===== src/rtl/lsu_mem_ctrl.sv =====
// rtl/lsu_mem_ctrl.sv - load/store initiator for word-wide, byte-addressed data memory
// Turns byte/half/word requests into aligned word reads and read-modify-write stores.
module lsu_mem_ctrl #(
  parameter int MEM_BYTES   = 256,
  parameter int CHECK_RANGE = 1
) (
  input  logic        clk,
  input  logic        rst,
  input  logic        req_valid,
  output logic        req_ready,
  input  logic        req_we,
  input  logic [1:0]  req_size,
  input  logic        req_unsigned,
  input  logic [31:0] req_addr,
  input  logic [31:0] req_wdata,
  output logic        resp_valid,
  output logic [31:0] resp_rdata,
  output logic        resp_err,
  output logic [31:0] mem_addr,
  output logic        mem_we,
  output logic [31:0] mem_wdata,
  input  logic [31:0] mem_rdata
);

  localparam logic [31:0] MEM_LIMIT = 32'(MEM_BYTES);

  typedef enum logic [1:0] {IDLE, RD, WR, RESP} state_t;

  state_t      state;
  logic        we_q;
  logic        uns_q;
  logic [1:0]  size_q;
  logic [1:0]  lane_q;
  logic [15:0] wdata_q;
  logic        req_err;
  logic [7:0]  rd_byte;
  logic [15:0] rd_half;
  logic [31:0] load_data;
  logic [31:0] merge_data;

  assign req_ready = (state == IDLE);
  // Gated by rst so a reset landing in WR can never corrupt memory.
  assign mem_we    = (state == WR) & ~rst;

  always_comb begin
    req_err = 1'b0;
    case (req_size)
      2'b01:   req_err = req_addr[0];
      2'b10:   req_err = |req_addr[1:0];
      2'b11:   req_err = 1'b1;
      default: req_err = 1'b0;
    endcase
    if ((CHECK_RANGE != 0) && (req_addr >= MEM_LIMIT)) req_err = 1'b1;
  end

  always_comb begin
    rd_byte = mem_rdata[{lane_q, 3'b000} +: 8];
    rd_half = mem_rdata[{lane_q[1], 4'b0000} +: 16];
    case (size_q)
      2'b00:   load_data = {{24{rd_byte[7] & ~uns_q}}, rd_byte};
      2'b01:   load_data = {{16{rd_half[15] & ~uns_q}}, rd_half};
      default: load_data = mem_rdata;
    endcase
    merge_data = mem_rdata;
    if (size_q == 2'b00) merge_data[{lane_q, 3'b000} +: 8] = wdata_q[7:0];
    else                 merge_data[{lane_q[1], 4'b0000} +: 16] = wdata_q;
  end

  always_ff @(posedge clk) begin
    if (rst) begin
      state      <= IDLE;
      resp_valid <= 1'b0;
      resp_rdata <= '0;
      resp_err   <= 1'b0;
      mem_addr   <= '0;
      mem_wdata  <= '0;
      we_q       <= 1'b0;
      uns_q      <= 1'b0;
      size_q     <= 2'b00;
      lane_q     <= 2'b00;
      wdata_q    <= '0;
    end else begin
      resp_valid <= 1'b0;
      case (state)
        IDLE: begin
          if (req_valid) begin
            we_q     <= req_we;
            uns_q    <= req_unsigned;
            size_q   <= req_size;
            lane_q   <= req_addr[1:0];
            wdata_q  <= req_wdata[15:0];
            mem_addr <= {req_addr[31:2], 2'b00};
            if (req_err) begin
              resp_rdata <= '0;
              resp_err   <= 1'b1;
              resp_valid <= 1'b1;
              state      <= RESP;
            end else if (req_we && (req_size == 2'b10)) begin
              mem_wdata <= req_wdata;
              state     <= WR;
            end else begin
              state <= RD;
            end
          end
        end
        RD: begin
          if (we_q) begin
            mem_wdata <= merge_data;
            state     <= WR;
          end else begin
            resp_rdata <= load_data;
            resp_err   <= 1'b0;
            resp_valid <= 1'b1;
            state      <= RESP;
          end
        end
        WR: begin
          resp_rdata <= '0;
          resp_err   <= 1'b0;
          resp_valid <= 1'b1;
          state      <= RESP;
        end
        RESP:    state <= IDLE;
        default: state <= IDLE;
      endcase
    end
  end

endmodule


===== config.mk =====
export PLATFORM = asap7
export DESIGN_NAME = lsu_mem_ctrl
export DESIGN_NICKNAME = d
export VERILOG_FILES = /design/src/rtl/lsu_mem_ctrl.sv
export SDC_FILE = /design/constraint.sdc
export NUM_CORES = 1
export LEC_CHECK = 0
export ABC_AREA = 1
export BUFFER_PORTS_ARGS = -buffer_cell BUFx2_ASAP7_75t_R
export CORE_ASPECT_RATIO = 1.75
export CORE_MARGIN = 1
export CORE_UTILIZATION = 60
export CORNER = BC
export CTS_BUF_LIST = BUFx16f_ASAP7_75t_R
export CTS_CLUSTER_DIAMETER = 8
export CTS_CLUSTER_SIZE = 24
export DETAILED_ROUTE_END_ITERATION = 10
export GPL_TIMING_DRIVEN = 0
export PLACE_DENSITY_LB_ADDON = 0.15
export SYNTH_ARGS = -nofsm -noshare
export SYNTH_HDL_FRONTEND = slang
export SYNTH_SLANG_ARGS = --single-unit

===== constraint.sdc =====
# times in ps, capacitances in fF
create_clock -name clk -period 303 [get_ports clk]
set_input_delay 15.15 -clock clk [delete_from_list [all_inputs] [get_ports clk]]
set_output_delay 15.15 -clock clk [all_outputs]
set_load 2 [all_outputs]

==> flow_metrics.py, run 1 <==
metrics = {
    "worst_setup_path": {
        "crit_path_end_kind": "register",
        "worstSetupPathType": "register to register",
        "cp_max_fo": 10,
        "cpMostUsedCell": "AOI21x1",
        "required_ps": 336,
        "reg2reg_from": "lane_q[0]",
        "r2r_slack_ps": 82,
        "critPathSlowestCell": "DFFHQNx1",
        "cp.arrival_ps": 254,
        "worstSetupStartpoint": "lane_q[0]",
        "max_stage_delay_ps": 56,
        "rr_worst_depth": 7,
        "crit_chain": "INVx2 -> AND3x1 -> AOI22x1 -> AOI21x1 -> BUFx6f -> OAI21x1 -> AOI21x1",
        "reg2reg_to": "resp_rdata[17]",
        "timing.critical_path.from_type": "register",
    },
    "drt": {
        "finalWirelength_mm": 3.17,
        "dr_wl_m3_mm": 1.71,
        "drt-m2-wl_um": 858,
        "firstDrtPassIters": 5,
        "vias": 10084,
        "route.detailed.drc": 0,
        "dr_wl_m4_um": 349,
        "post_drt_wl_per_cell_um": 2.12,
        "ant_nets": 0,
        "vias_per_cell": 6.75,
        "drtIter0Drc": 163,
        "top_layer": "M5",
    },
    "global_routing": {
        "grt_pass1_wl_mm": 4.85,
        "track_usage": 0.155,
        "grt_max_degree": 17,
        "grt_pass1_vias": 9624,
        "overflow": 0,
    },
    "timing": {
        "rsz0062_at_grt": "no",
        "finalCritPeriodShare": 0.728,
        "slew_headroom": 0.748,
        "worst_pin_slew_ps": 80.5,
        "fin_skew_ps": 5.95,
        "hold_violations": 0,
        "drv_slew": 0,
        "setup_viol": 0,
        "tns_ps": 0,
        "clock.fmax_mhz": 4530,
        "period_needed_ps": 221,
    },
    "floorplan": {
        "die_h_um": 20.4,
        "core.rowCount": 67,
        "ios": 203,
        "initial_core_util": 0.612,
        "die_w_um": 12.5,
        "die_area_um2": 254,
        "coreArea_um2": 189,
    },
    "placed_design": {
        "place_hpwl_mm": 2.52,
        "dpl_cell_area_um2": 134,
        "gp_congestion": 0.711,
        "port-buffer-count": 200,
    },
    "clock_network": {
        "numCtsBuffers": 17,
        "postCtsHoldBufs": 110,
        "clockRootBuffer": "BUFx16f",
        "cts_setup_buffers": 0,
        "cts_buffer_depth": 2,
        "h-tree-depth": 4,
        "clock_latency_ps": 48,
        "clock_sinks": 120,
        "clk_pin_slew_ps": 11,
        "cts-resized-gates": 0,
        "cts_tree": "built",
    },
    "power": {
        "p_leak_nw": 91.0,
        "vdd_drop_max_mv": 9.20,
        "pwr_density_cell_nw_per_um2": 17200,
        "power.total_mw": 2.58,
    },
    "worst_hold_path": {
        "min_path_cells": 3,
        "worstHoldStart": "req_size[1]",
        "min_path_type": "primary input to register",
        "min_to": "size_q[1]",
    },
    "yosys": {
        "netlist.area_leader.share": 0.303,
        "yosys_warnings": 1,
        "async_flop_share": 0,
        "yosys-top-cells-area": "DFFHQNx1 (30%), OA21x2 (12%), NOR2x1 (10%), OAI21x1 (7.9%), AO21x1 (6.9%)",
        "synthDistinctLibCells": 26,
        "ys_seq_area_frac": 0.303,
        "yosysTopAreaCell": "DFFHQNx1",
        "synth_area_per_cell_um2": 0.114,
        "netlist_instances": 1016,
        "synth_area_um2": 115,
        "synth_ff_type": "DFFHQNx1",
        "ys_ff_latch": 120,
    },
    "layout": {
        "antenna_cells": 0,
        "synthToLayoutAreaGrowth_pct": 29.4,
        "fin_area_um2": 149,
        "fillCellCount": 948,
        "final_nets": 1449,
        "drive_above_1_share": 0.426,
    },
    "run": {
        "drv_cap": 0,
    },
    "run_status": {
        "status": "complete, no violations",
    },
}
-- final cells by class --
class | instances | area (um^2) | share of cell area
timing repair buffer | 310 | 22.6 | 0.151
buffer | 71 | 5.64 | 0.0378
inverter | 173 | 7.67 | 0.0513
tap | 134 | 3.91 | 0.0261
multi-input combinational | 651 | 67.1 | 0.449
tie | 2 | 0.0875 | 0.000585
sequential | 120 | 35.0 | 0.234
clock buffer | 20 | 6.42 | 0.0429
clock inverter | 12 | 1.04 | 0.00693
-- through the flow --
step / cells / hold WS, ps / worst slack, ps / utilization
after floorplan: 1017 / 19.7 / 106 / -
after global placement: 1351 / 32.2 / 88.7 / 0.711
after detailed placement: 1351 / 32.3 / 88.0 / 0.711
after CTS: 1493 / 0.245 / 84.8 / 0.793
after global routing: 1493 / 0.968 / 76.5 / 0.793
final: 1493 / 1.31 / 82.5 / 0.793
-- Yosys cell counts (3+ instances only) --
cell type,count
NAND2x1,42
NAND3x1,28
BUFx2,60
AOI22x1,8
DFFHQNx1,120
OAI21x1,78
AO22x1,4
AND2x2,24
BUFx3,5
BUFx6f,5
AO21x1,91
NOR2x1,137
OA21x2,133
INVx1,168
INVx2,4
AND3x1,18
AOI21x1,64
OAI22x1,17
NAND2x2,3
-- cell usage in the layout (no fill, tap or decap) --
| cell | n |
|---|---|
| AND3x1 | 18 |
| BUFx6f | 5 |
| INVx5 | 3 |
| NAND3x1 | 28 |
| NOR3x1 | 1 |
| AO21x2 | 1 |
| INVx3 | 3 |
| NAND2x2 | 3 |
| AO21x1 | 91 |
| AOI221x1 | 1 |
| OAI21x1 | 78 |
| INVx2 | 6 |
| AO22x1 | 4 |
| TIELOx1 | 2 |
| INVx4 | 1 |
| AOI22x1 | 8 |
| NOR2x1 | 137 |
| DFFHQNx1 | 120 |
| INVx1 | 169 |
| AND2x2 | 24 |
| BUFx3 | 5 |
| NAND2x1 | 42 |
| INVx6 | 3 |
| OA211x2 | 1 |
| BUFx4 | 1 |
| AOI21x1 | 64 |
| OAI22x1 | 17 |
| OA21x2 | 133 |
| BUFx16f | 20 |
| BUFx2 | 370 |
-- worst max path at each step --
stage	to	slack (ps)	depth (start not counted)
finish	resp_rdata[17]	82	7
global route	mem_wdata[17]	77	8
CTS	resp_rdata[17]	85	7
detailed placement	mem_wdata[12]	88	8
global placement	mem_wdata[15]	89	8
floorplan	mem_wdata[3]	106	8
-- state kept, by name, summed over array words and instances, names as in the netlist --
signal	count
resp_err	1
lane_q	2
resp_valid	1
mem_addr	30
resp_rdata	32
size_q	2
state	2
wdata_q	16
uns_q	1
mem_wdata	32
we_q	1
-- cell families (layout without fill, tap and decap cells) --
family	Yosys count	in the layout	synth area share
AOI/OAI and AO/OA	398	398	0.370
buffers and inverters	244	586	0.115
and+or+nand+nor	253	253	0.212
DFF	120	120	0.303
other	1	2	0.000379
-- critical path, delay by kind of cell (launching register included) --
family | cells | cell delay (ps)
simple gates | 1 | 29
buf+inv | 2 | 48
compound gates | 4 | 68
flops | 1 | 56
-- power by group --
group          switching [mW]  internal [mW]  total, mW
logic                   0.515          0.372      0.887
registers              0.0283          0.701      0.730
clock network           0.336          0.624      0.960
-- layer usage --
| metal | track usage | vias up |
|---|---|---|
| M7 | 0 | - |
| M6 | 0 | 0 |
| M5 | 0.0796 | 0 |
| M4 | 0.0455 | 184 |
| M3 | 0.356 | 731 |
| M2 | 0.267 | 5220 |
| M1 | - | 3949 |
No activity file was read; power rests on OpenSTA's default activity.
==> run 2, diff against run 1 <==
--- a/config.mk
+++ b/config.mk
@@ -9,7 +9,7 @@
 export BUFFER_PORTS_ARGS = -buffer_cell BUFx2_ASAP7_75t_R
 export CORE_ASPECT_RATIO = 1.75
 export CORE_MARGIN = 1
-export CORE_UTILIZATION = 60
+export CORE_UTILIZATION = 56
 export CORNER = BC
 export CTS_BUF_LIST = BUFx16f_ASAP7_75t_R
 export CTS_CLUSTER_DIAMETER = 8
==> constraint.sdc (replaced) <==
# times in ps, capacitances in fF
create_clock -name clk -period 205 [get_ports clk]
set_input_delay 10.25 -clock clk [delete_from_list [all_inputs] [get_ports clk]]
set_output_delay 10.25 -clock clk [all_outputs]
set_load 2 [all_outputs]
==> flow_metrics.py, run 2 (synthesis results as in run 1) <==
metrics = {
    "run_status": {
        "status": "finished, violations left",
        "violations": "negative hold slack, negative setup slack",
    },
    "layout": {
        "fin_area_um2": 156,
        "layout_commonest_cell": "BUFx2",
        "final_nets": 1525,
        "synthToLayoutAreaGrowth_pct": 35.1,
        "drive_above_1_share": 0.461,
        "reg.largest.list": "mem_wdata x32, resp_rdata x32, mem_addr x30",
        "antenna_cells": 0,
        "layout_common_cells": "BUFx2 (409), INVx1 (165), NOR2x1 (137)",
    },
    "power": {
        "pwr_density_cell_nw_per_um2": 24700,
        "vdd_drop_max_mv": 17.4,
        "p_leak_nw": 96.7,
        "power.total_mw": 3.86,
    },
    "worst_setup_path": {
        "reg2reg_to": "mem_wdata[20]",
        "rr_worst_depth": 9,
        "worstSetupPathType": "register to register",
        "max_stage_delay_ps": 38,
        "crit_chain": "BUFx6f -> INVx2 -> NAND2x2 -> BUFx3 -> OAI21x1 -> AO21x1 -> AOI22x1 -> NAND2x1 -> AOI21x1",
        "reg2reg_from": "lane_q[1]",
        "critPathSlowestCell": "DFFHQNx1",
        "required_ps": 240,
        "worstSetupStartpoint": "lane_q[1]",
        "endpoint": "mem_wdata[20]",
        "crit_path_end_kind": "register",
        "timing.critical_path.from_type": "register",
        "cp.arrival_ps": 240,
        "r2r_slack_ps": -0.2,
        "cp_max_fo": 10,
    },
    "clock_network": {
        "cts_buffer_depth": 2,
        "clock_sinks": 120,
        "clockRootBuffer": "BUFx16f",
        "numCtsBuffers": 17,
        "cts_tree": "built",
        "clk_pin_slew_ps": 9,
        "clock_latency_ps": 52,
        "h-tree-depth": 4,
    },
    "drt": {
        "finalWirelength_mm": 3.32,
        "ant_nets": 0,
        "vias_per_cell": 6.59,
        "post_drt_wl_per_cell_um": 2.11,
        "route.detailed.drc": 0,
        "vias": 10374,
        "drtIter0Drc": 170,
        "firstDrtPassIters": 4,
    },
    "timing": {
        "fin_skew_ps": 7.45,
        "fin_hold_ws_ps": -1.71,
        "setup_viol": 1,
        "finalCritPeriodShare": 1.00,
        "period_needed_ps": 205,
        "worst_pin_slew_ps": 85.0,
        "clock.fmax_mhz": 4870,
        "drv_slew": 0,
        "worst_slack_ps": -0.205,
        "hold_violations": 3,
        "slew_headroom": 0.734,
        "rsz0062_at_grt": "yes",
    },
    "placed_design": {
        "port-buffer-count": 200,
        "dpl_cell_area_um2": 134,
        "gp_congestion": 0.696,
        "place_hpwl_mm": 2.58,
    },
    "global_routing": {
        "grt_pass1_wl_mm": 5.05,
        "grt_max_degree": 17,
        "grt_pass1_vias": 10141,
        "overflow": 0,
        "track_usage": 0.150,
    },
    "floorplan": {
        "coreArea_um2": 204,
        "core.rowCount": 70,
        "die_h_um": 21.0,
        "initial_core_util": 0.566,
        "die_area_um2": 270,
        "ios": 203,
        "die_w_um": 12.9,
    },
    "run": {
        "drv_cap": 0,
    },
    "worst_hold_path": {
        "min_path_type": "primary input to register",
    },
}
run 2: changes by cell type in the layout (fill, tap and decap cells not counted), sizes merged:
cell  delta
BUF     +75
INV      +1
run 2: worst max-delay path, delay by kind of cell (launching register included):
family,cells,cell delay (ps)
DFF,1,38
and+or+nand+nor,2,35
AOI/OAI and AO/OA,4,49
buffers and inverters,3,61
run 2: repair_timing:
item                                   in CTS  in global routing
gates resized for setup                    11                 14
setup endpoints to repair                  47                 35
setup buffers                               9                 16
hold buffers                              159                  0
pin swaps                                   3                  0
cloned                                      1                  1
endpoints found under the hold margin     108                  0
run 2: layer usage:
layer	wire, um	global-route usage	vias up
M3	1740	0.340	727
M4	350	0.0461	180
M6	0	0	6
M5	233	0.0699	6
M7	26	0.00987	-
M2	964	0.263	5354
M1	-	-	4101
run 2: how the worst min path moves through the flow:
stage | from | end | slack [ps] | cells past startpoint
5_1_grt | req_wdata[26] | mem_wdata[26] | 0.8 | 5
4_1_cts | req_wdata[12] | mem_wdata[12] | 0.1 | 6
3_3_place_gp | req_addr[3] | mem_addr[3] | 27 | 2
6_report | req_wdata[26] | mem_wdata[26] | -2 | 5
2_1_floorplan | req_valid | state[0] | 15 | 2
3_5_place_dp | req_addr[7] | mem_addr[7] | 27 | 2
run 2: layout make-up:
type / instances / area [um^2]
clock buffer: 19 / 6.09
fill: 1093 / 48.2
buffer: 71 / 6.02
tie: 2 / 0.0875
clock inverter: 13 / 1.12
sequential: 120 / 35.0
tap: 140 / 4.08
timing repair buffer: 386 / 28.6
inverter: 173 / 7.71
multi-input combinational: 651 / 67.2
run 2: metrics by stage:
stage | worst slack (ps) | cells | hold WS [ps] | setup TNS (ps) | util
after detailed placement | -13.1 | 1357 | 27.4 | -410 | 0.657
after global placement | -11.0 | 1357 | 27.3 | -351 | 0.657
after global routing | -2.53 | 1575 | 0.791 | -2.57 | 0.764
after floorplan | 8.07 | 1017 | 14.8 | 0 | -
final | -0.205 | 1575 | -1.71 | -0.205 | 0.764
after CTS | -0.122 | 1558 | 0.102 | -0.122 | 0.755
run 2: where the power goes:
group          leakage, nW  switching, mW  total [mW]  internal (mW)
Clock                 7.03          0.496        1.38          0.886
Combinational         70.1          0.786        1.40          0.611
Sequential            19.6         0.0408        1.08           1.04
Total                 96.7           1.32        3.86           2.53
==> run 3, diff against run 2 <==
==> constraint.sdc (replaced) <==
# times in ps, capacitances in fF
create_clock -name clk -period 190 [get_ports clk]
set_input_delay 9.5 -clock clk [delete_from_list [all_inputs] [get_ports clk]]
set_output_delay 9.5 -clock clk [all_outputs]
set_load 2 [all_outputs]
==> flow_metrics.py, run 3 (synthesis results as in run 1) <==
metrics = {
    "worst_setup_path": {
        "reg2reg_to": "mem_wdata[27]",
        "timing.critical_path.from_type": "register",
        "cp_max_fo": 7,
        "crit_path_end_kind": "register",
        "reg2reg_from": "state[1]",
        "required_ps": 231,
        "r2r_slack_ps": -0.8,
        "cp.arrival_ps": 232,
        "worstSetupStartpoint": "state[1]",
        "worstSetupPathType": "register to register",
        "rr_worst_depth": 8,
    },
    "worst_hold_path": {
        "min_to": "resp_rdata[23]",
        "min_path_type": "primary input to register",
        "worstHoldStart": "mem_rdata[23]",
        "min_path_cells": 5,
    },
    "layout": {
        "layout_common_cells": "BUFx2 (408), INVx1 (163), NOR2x1 (135)",
        "utilization": 0.784,
        "synthToLayoutAreaGrowth_pct": 38.6,
        "layout_commonest_cell": "BUFx2",
        "drive_above_1_share": 0.477,
        "antenna_cells": 0,
        "final_nets": 1546,
        "reg.largest.list": "mem_wdata x32, resp_rdata x32, mem_addr x30",
    },
    "clock_network": {
        "h-tree-depth": 4,
        "clk_pin_slew_ps": 9,
        "clock_sinks": 120,
        "cts_tree": "built",
        "clock_latency_ps": 49,
        "clockRootBuffer": "BUFx16f",
        "numCtsBuffers": 17,
        "cts_buffer_depth": 2,
    },
    "timing": {
        "worst_slack_ps": -0.841,
        "slew_headroom": 0.737,
        "fin_hold_ws_ps": 1.04,
        "finalCritPeriodShare": 1.00,
        "drv_slew": 0,
        "worst_pin_slew_ps": 84.2,
        "rsz0062_at_grt": "yes",
        "fin_skew_ps": 5.49,
        "setup_viol": 6,
        "clock.fmax_mhz": 5240,
        "period_needed_ps": 191,
        "hold_violations": 0,
    },
    "drt": {
        "vias": 10523,
        "vias_per_cell": 6.59,
        "route.detailed.drc": 0,
        "drtIter0Drc": 125,
        "finalWirelength_mm": 3.42,
        "post_drt_wl_per_cell_um": 2.14,
        "ant_nets": 0,
        "firstDrtPassIters": 4,
    },
    "run_status": {
        "status": "finished, violations left",
        "violations": "negative setup slack",
    },
    "run": {
        "drv_cap": 0,
    },
    "floorplan": {
        "die_area_um2": 270,
        "die_h_um": 21.0,
        "initial_core_util": 0.566,
        "core.rowCount": 70,
        "coreArea_um2": 204,
        "ios": 203,
        "die_w_um": 12.9,
    },
    "placed_design": {
        "place_hpwl_mm": 2.59,
        "gp_congestion": 0.690,
        "port-buffer-count": 200,
        "dp_slack_ps": -28.3,
    },
    "global_routing": {
        "track_usage": 0.153,
        "grt_pass1_vias": 10083,
        "grt_pass1_wl_mm": 5.13,
        "grt_max_degree": 17,
        "overflow": 0,
    },
    "power": {
        "p_leak_nw": 101,
        "pwr_density_cell_nw_per_um2": 26700,
        "vdd_drop_max_mv": 17.1,
    },
}
==> run 3: cell count changes in the layout (fill, tap and decap cells not counted), moves of 2 or more <==
cell / change
NOR2x2: +2
BUFx3: +9
AO21x1: -2
BUFx6f: +10
NOR2x1: -2
CKINVDCx5p33: +2
BUFx12f: +3
NAND2x2: +4
INVx2: -2
AO21x2: +2
NAND2x1: -4
INVx1: -2
==> run 3: area by class of cell <==
class | count | area (um^2)
sequential | 120 | 35.0
inverter | 173 | 7.79
clock buffer | 19 | 6.09
multi-input combinational | 651 | 67.7
tie | 2 | 0.0875
buffer | 70 | 6.94
clock inverter | 13 | 1.71
tap | 140 | 4.08
fill | 1016 | 44.0
timing repair buffer | 408 | 30.7
==> run 3: worst max-delay path by stage <==
stage                     end  slack [ps]  depth (start not counted)
4_1_cts        resp_rdata[16]          -4                          7
2_1_floorplan    mem_wdata[3]          -7                          8
6_report        mem_wdata[27]        -0.8                          8
3_3_place_gp    mem_wdata[15]         -26                          8
5_1_grt          mem_wdata[1]          -6                          9
3_5_place_dp    mem_wdata[15]         -28                          8
==> run 3: critical path, stage by stage, from the launching register on <==
cell and delay (ps):
DFFHQNx1 45, AND3x1 24, BUFx6f 15, AO21x2 16, BUFx3 15, OAI21x1 21
BUFx3 27, OAI21x1 11, NOR2x1 8
==> run 3: stage by stage <==
step	std cells	instance area (um^2)	power, mW	TNS (ps)
after floorplan	1017	116	2.26	-186
after global placement	1357	134	2.54	-966
after detailed placement	1357	134	2.54	-1072
after CTS	1574	157	4.19	-57.8
after global routing	1596	160	4.36	-113
final	1596	160	4.27	-2.33
==> run 3: layer usage <==
metal	vias to the layer above	wire (um)	GRT usage
M6	6	0	0
M3	741	1860	0.352
M7	-	27	0.0139
M5	6	198	0.0578
M2	5461	967	0.265
M1	4143	-	-
M4	166	363	0.0505
==> run 3: timing repair <==
item / CTS / global route
setup endpoints to repair: 56 / 62
pin swaps: 8 / 10
setup buffers: 16 / 15
hold endpoints to repair: 107 / 6
cloned: 1 / 2
hold buffers: 168 / 6
gates resized for setup: 31 / 44
==> run 3: power breakdown <==
| part | switching (mW) | total [mW] | internal (mW) |
|---|---|---|---|
| logic | 0.874 | 1.58 | 0.710 |
| clock network | 0.564 | 1.53 | 0.962 |
| registers | 0.0433 | 1.16 | 1.12 |
